--- config.mk ---
export PLATFORM = asap7
export DESIGN_NAME = instruction_fetch_unit
export DESIGN_NICKNAME = d
export VERILOG_FILES = /design/src/rtl/instruction_fetch_unit.sv
export SDC_FILE = /design/constraint.sdc
export NUM_CORES = 1
export LEC_CHECK = 0
export ABC_AREA = 1
export BUFFER_PORTS_ARGS = -buffer_cell BUFx2_ASAP7_75t_R
export CAP_MARGIN = 5
export CORE_ASPECT_RATIO = 1.25
export CORE_MARGIN = 1
export CORE_UTILIZATION = 51
export CORNER = TC
export DETAILED_ROUTE_END_ITERATION = 16
export PLACE_DENSITY = 0.84
export SETUP_SLACK_MARGIN = 5.0
export SLEW_MARGIN = 20
export SYNTH_ARGS = -nofsm -noshare
export SYNTH_HDL_FRONTEND = slang
export SYNTH_SLANG_ARGS = --single-unit
--- constraint.sdc ---
# times in ps, capacitances in fF
create_clock -name clk -period 287 [get_ports clk]
set_input_delay 14.35 -clock clk [delete_from_list [all_inputs] [get_ports clk]]
set_output_delay 14.35 -clock clk [all_outputs]
set_load 2 [all_outputs]
--- src/rtl/instruction_fetch_unit.sv ---
// Fetch stage: owns the program counter, reads the asynchronous program memory,
// and hands each instruction downstream through a one-entry valid/ready register.
module instruction_fetch_unit #(
  parameter logic [7:0] PC_RESET  = 8'd0,
  parameter logic [7:0] LAST_ADDR = 8'd10,
  parameter int         INSTR_W   = 17
) (
  input  logic               clk,
  input  logic               rst_n,
  input  logic               start,
  output logic [7:0]         pm_addr,
  input  logic [INSTR_W-1:0] pm_data,
  input  logic               redirect_valid,
  input  logic [7:0]         redirect_addr,
  input  logic               ir_ready,
  output logic               ir_valid,
  output logic [INSTR_W-1:0] ir_instr,
  output logic [7:0]         ir_pc,
  output logic [4:0]         ir_opcode,
  output logic [2:0]         ir_dr,
  output logic [2:0]         ir_sa,
  output logic [2:0]         ir_sb,
  output logic [2:0]         ir_sh,
  output logic [5:0]         ir_imm,
  output logic               busy,
  output logic               done
);

  typedef enum logic [1:0] {
    S_IDLE  = 2'd0,
    S_RUN   = 2'd1,
    S_DRAIN = 2'd2,
    S_DONE  = 2'd3
  } state_t;

  state_t               r_state;
  state_t               w_state_next;
  logic [7:0]           r_pc;
  logic                 r_ir_valid;
  logic [INSTR_W-1:0]   r_ir_instr;
  logic [7:0]           r_ir_pc;

  logic                 w_redirect;
  logic                 w_restart;
  logic                 w_load;
  logic                 w_at_last;

  // Redirect is dead in IDLE; everywhere else it overrides fetch, consume and start.
  assign w_redirect = redirect_valid && (r_state != S_IDLE);
  assign w_restart  = start && ((r_state == S_IDLE) || (r_state == S_DONE)) && !w_redirect;
  assign w_load     = (r_state == S_RUN) && !w_redirect && (!r_ir_valid || ir_ready);
  assign w_at_last  = (r_pc == LAST_ADDR);

  // NOTE: state and datapath registers use non-blocking assignments so every
  // flop samples pre-edge values regardless of process ordering.
  always_ff @(posedge clk or negedge rst_n) begin
    if (!rst_n) begin
      r_state <= S_IDLE;
    end else begin
      r_state <= w_state_next;
    end
  end

  // NOTE: every combinational output gets a default first so no path infers a latch.
  always_comb begin
    w_state_next = r_state;
    unique case (r_state)
      S_IDLE: begin
        if (start) w_state_next = S_RUN;
      end
      S_RUN: begin
        if (w_redirect)               w_state_next = S_RUN;
        else if (w_load && w_at_last) w_state_next = S_DRAIN;
      end
      S_DRAIN: begin
        if (w_redirect)                    w_state_next = S_RUN;
        else if (!r_ir_valid || ir_ready)  w_state_next = S_DONE;
      end
      S_DONE: begin
        if (w_redirect || start) w_state_next = S_RUN;
      end
      default: w_state_next = S_IDLE;
    endcase
  end

  always_comb begin
    busy = 1'b0;
    done = 1'b0;
    unique case (r_state)
      S_RUN, S_DRAIN: busy = 1'b1;
      S_DONE:         done = 1'b1;
      default: ;
    endcase
  end

  // Program counter: the last-address compare above uses the pre-increment value.
  always_ff @(posedge clk or negedge rst_n) begin
    if (!rst_n) begin
      r_pc <= PC_RESET;
    end else if (w_redirect) begin
      r_pc <= redirect_addr;
    end else if (w_restart) begin
      r_pc <= PC_RESET;
    end else if (w_load) begin
      r_pc <= r_pc + 8'd1;
    end
  end

  always_ff @(posedge clk or negedge rst_n) begin
    if (!rst_n) begin
      r_ir_valid <= 1'b0;
    end else if (w_redirect) begin
      r_ir_valid <= 1'b0;
    end else if (w_load) begin
      r_ir_valid <= 1'b1;
    end else if (ir_ready) begin
      r_ir_valid <= 1'b0;
    end
  end

  always_ff @(posedge clk or negedge rst_n) begin
    if (!rst_n) begin
      r_ir_instr <= '0;
      r_ir_pc    <= 8'd0;
    end else if (w_load) begin
      r_ir_instr <= pm_data;
      r_ir_pc    <= r_pc;
    end
  end

  assign pm_addr   = r_pc;
  assign ir_valid  = r_ir_valid;
  assign ir_instr  = r_ir_instr;
  assign ir_pc     = r_ir_pc;

  // IMM deliberately overlaps SB/SH; decode picks whichever the opcode needs.
  assign ir_opcode = r_ir_instr[16:12];
  assign ir_dr     = r_ir_instr[11:9];
  assign ir_sa     = r_ir_instr[8:6];
  assign ir_sb     = r_ir_instr[5:3];
  assign ir_sh     = r_ir_instr[2:0];
  assign ir_imm    = r_ir_instr[5:0];

endmodule
==> run metrics <==
asr flop ratio synth=between 90% and 100%; Setup CP Type=flop to flop; maximum vdd drop=4.30 mV; Cells after Synth=241; endpoint class of the critical path=flop; Hold WC Path Type=input port to asynchronous set/reset pin; Initial Utilization=slightly above 50%; Static Leakage=28.4 nW; ys flop type=DFFASRHQNx1; Final Hold Fails=1; synth top area cells=DFFASRHQNx1, NOR2x1, AO21x1; Detailed Place HPWL=about 470 µm; Worst Skew=5.29 ps; post-route ant nets=0; Via density=roughly 5.3; Die X=between 8 and 9 µm; Crit path depth=6; Clock power frac=between 10% and 20%; first-pass GRT wire length=1.04 mm; Ys Warns=1; die height=10.7 µm; Critical path buffers and inverters=2; Clk Latency, worst-skew pair=52 ps; compound-gate portion of the synthesized area=17.9%; critical path arrival=between 300 and 400 ps; FF/Latch Area=13.6 µm²; DR iter-0 viols=15; I/O Pins=89; total power=1.01 mW; Worst Tran Pin Value=164 ps; Num CTS Buffers=5; CTS tree=built; Pwr Density=23100 nW/µm²; area occupied by multi-input gates=~13 µm²; Layout area overhead=39.6%; core area=approximately 60 µm²; Synth Register Bits=36; Longest Clk Path Bufs=2; fillers=between 300 and 400; Sw Ratio=43.6%; CP startpoint=r_state[1]; worst-path cell chain=AND3x1 -> NAND2x1 -> BUFx3 -> XOR2x2 -> OAI21x1 -> BUFx2; DP Area=39.1 µm²; Worst Setup EP=pm_addr[0]; main combinational cell family by area after synthesis=simple AND/OR/NAND/NOR gates; Synth top area share=43.8%; share of cells above drive strength 1=roughly 43%; clock root cell=BUFx2; Clock transition at path regs=approximately 34 ps; Avg Cell Area, Syn=0.129 µm²; drt first pass iters=3; Sw Pwr=0.439 mW; finished layout cell area=43.5 µm²; post-synthesis sequential area ratio=roughly 44%; XOR/XNOR share of the synthesized area=3.09%; Routed Wire Length=641 µm; clk sink count=36; worst hold margin=-0.736 ps; Worst path max stage delay=90 ps; internal power=0.568 mW; Setup Fix Bufs, Post-CTS=0; r2r worst-path depth=6; drt wl/cell=approximately 1.4 µm; H-tree Lvls=2; gr usage total=8.36%; I/O Buffers=88; critical path fanouts, max=6; commonest cells in the netlist=NOR2x1, INVx1, DFFASRHQNx1, BUFx2, AO21x1; GR Overflow Total=0; combinational share of power=between 50% and 60%; vias in the first global route=2437; Remaining DRCs=0; placed insts=~400; largest net degree at the start of global routing=37; diode count=0; Adder-Cell Fraction of Synth Area=0%; Worst EP required=327 ps; failing checks=negative hold slack; max-cap viol count=0; Setup Viol. Count Final=0; nets@finish=422; Fmax=3840 MHz; slowest CP cell=DFFASRHQNx1; most common cell in the netlist=NOR2x1; r2r startpoint=r_state[1]; Non-Filler Instances=457; # hold bufs at CTS=48; CP startpoint kind=flop; share of power burned in registers=31.3%; row cnt=32; Crit Reg-Reg Endpoint=pm_addr[0]; die area=96.6 µm²; Simple-Gate Fraction of Synth Area=roughly 21%; max-slew violations=0; Placer Congestion=0.519; largest area contributor in the netlist=DFFASRHQNx1; Final TNS setup=0 ps; delay-heaviest family, CP=flip-flops; relative slew slack=48.7%; R2R setup slack=27 ps; RSZ-0062 raised after global routing=no; post-CTS sizing=0; Synth Cell Area=about 31 µm²; run status=complete, but fails checks; via count=2427; number of library cell types mapped by synthesis=23; min Tclk post-route=260 ps; fin crit share=90.7%
worst register-to-register path, stage by stage (launching register included):
cell and delay [ps]:
DFFASRHQNx1 90, AND3x1 36, NAND2x1 26, BUFx3 33
XOR2x2 31, OAI21x1 12, BUFx2 21
layout by cell type (no fill, tap or decap), types with 5 or more instances in the layout:
cell type / n
NOR2x1: 42
INVx1: 38
AOI21x1: 15
NAND2x1: 15
DFFASRHQNx1: 36
AO21x1: 26
BUFx3: 5
BUFx2: 141
TIEHIx1: 36
OAI21x1: 8
how the worst min path moves through the flow:
stage                      from  slack, ps            to
floorplan                 rst_n         -7   ir_instr[0]
global placement     pm_data[5]         39   ir_instr[5]
detailed placement  pm_data[12]         39  ir_instr[12]
CTS                       rst_n          3   ir_instr[1]
global route              rst_n          2   ir_instr[1]
finish                    rst_n       -0.7   ir_instr[1]
power by group through the flow:
stage	Clock (mW)	Combinational [mW]	Sequential (mW)
global placement	0	0.563	0.320
finish	0.108	0.583	0.316
floorplan	0	0.462	0.303
CTS	0.109	0.586	0.315
detailed placement	0	0.571	0.320
global route	0.112	0.612	0.320
logic make-up (layout without fill, tap and decap cells):
kind of cell / count (synthesis) / count (layout)
AOI/OAI and AO/OA: 54 / 54
other: 1 / 36
DFF: 36 / 36
buffers and inverters: 75 / 192
and+or+nand+nor: 69 / 69
xor gates and xnor gates: 6 / 6
sequential cells by signal, summed over array words and instances (netlist names):
name      flops
ir_instr     17
ir_pc         8
pm_addr       8
r_state       2
ir_valid      1
metrics by stage:
step	hold WS (ps)	utilization [%]	setup slack (ps)
floorplan	-6.81	-	28.3
finish	-0.736	72.3	26.6
global placement	39.0	64.9	41.6
global route	2.09	72.3	20.8
CTS	2.97	72.3	27.9
detailed placement	39.1	64.9	35.0
final cells by class:
cell class	instances	share of cell area (%)
sequential	36	31.4
multi-input combinational	129	29.9
timing repair buffer	143	24.5
tap	64	4.29
inverter	41	4.22
tie	36	3.62
clock buffer	8	2.18
metal layers:
layer | global-route usage, % | up-vias | routed length [µm]
M7 | 0 | - | 0
M6 | 0 | 0 | 0
M5 | 2.58 | 0 | 26
M4 | 4.24 | 35 | 85
M3 | 18.1 | 167 | 318
M2 | 15.8 | 1251 | 209
M1 | - | 974 | -
(Power assumes the default switching activity.)
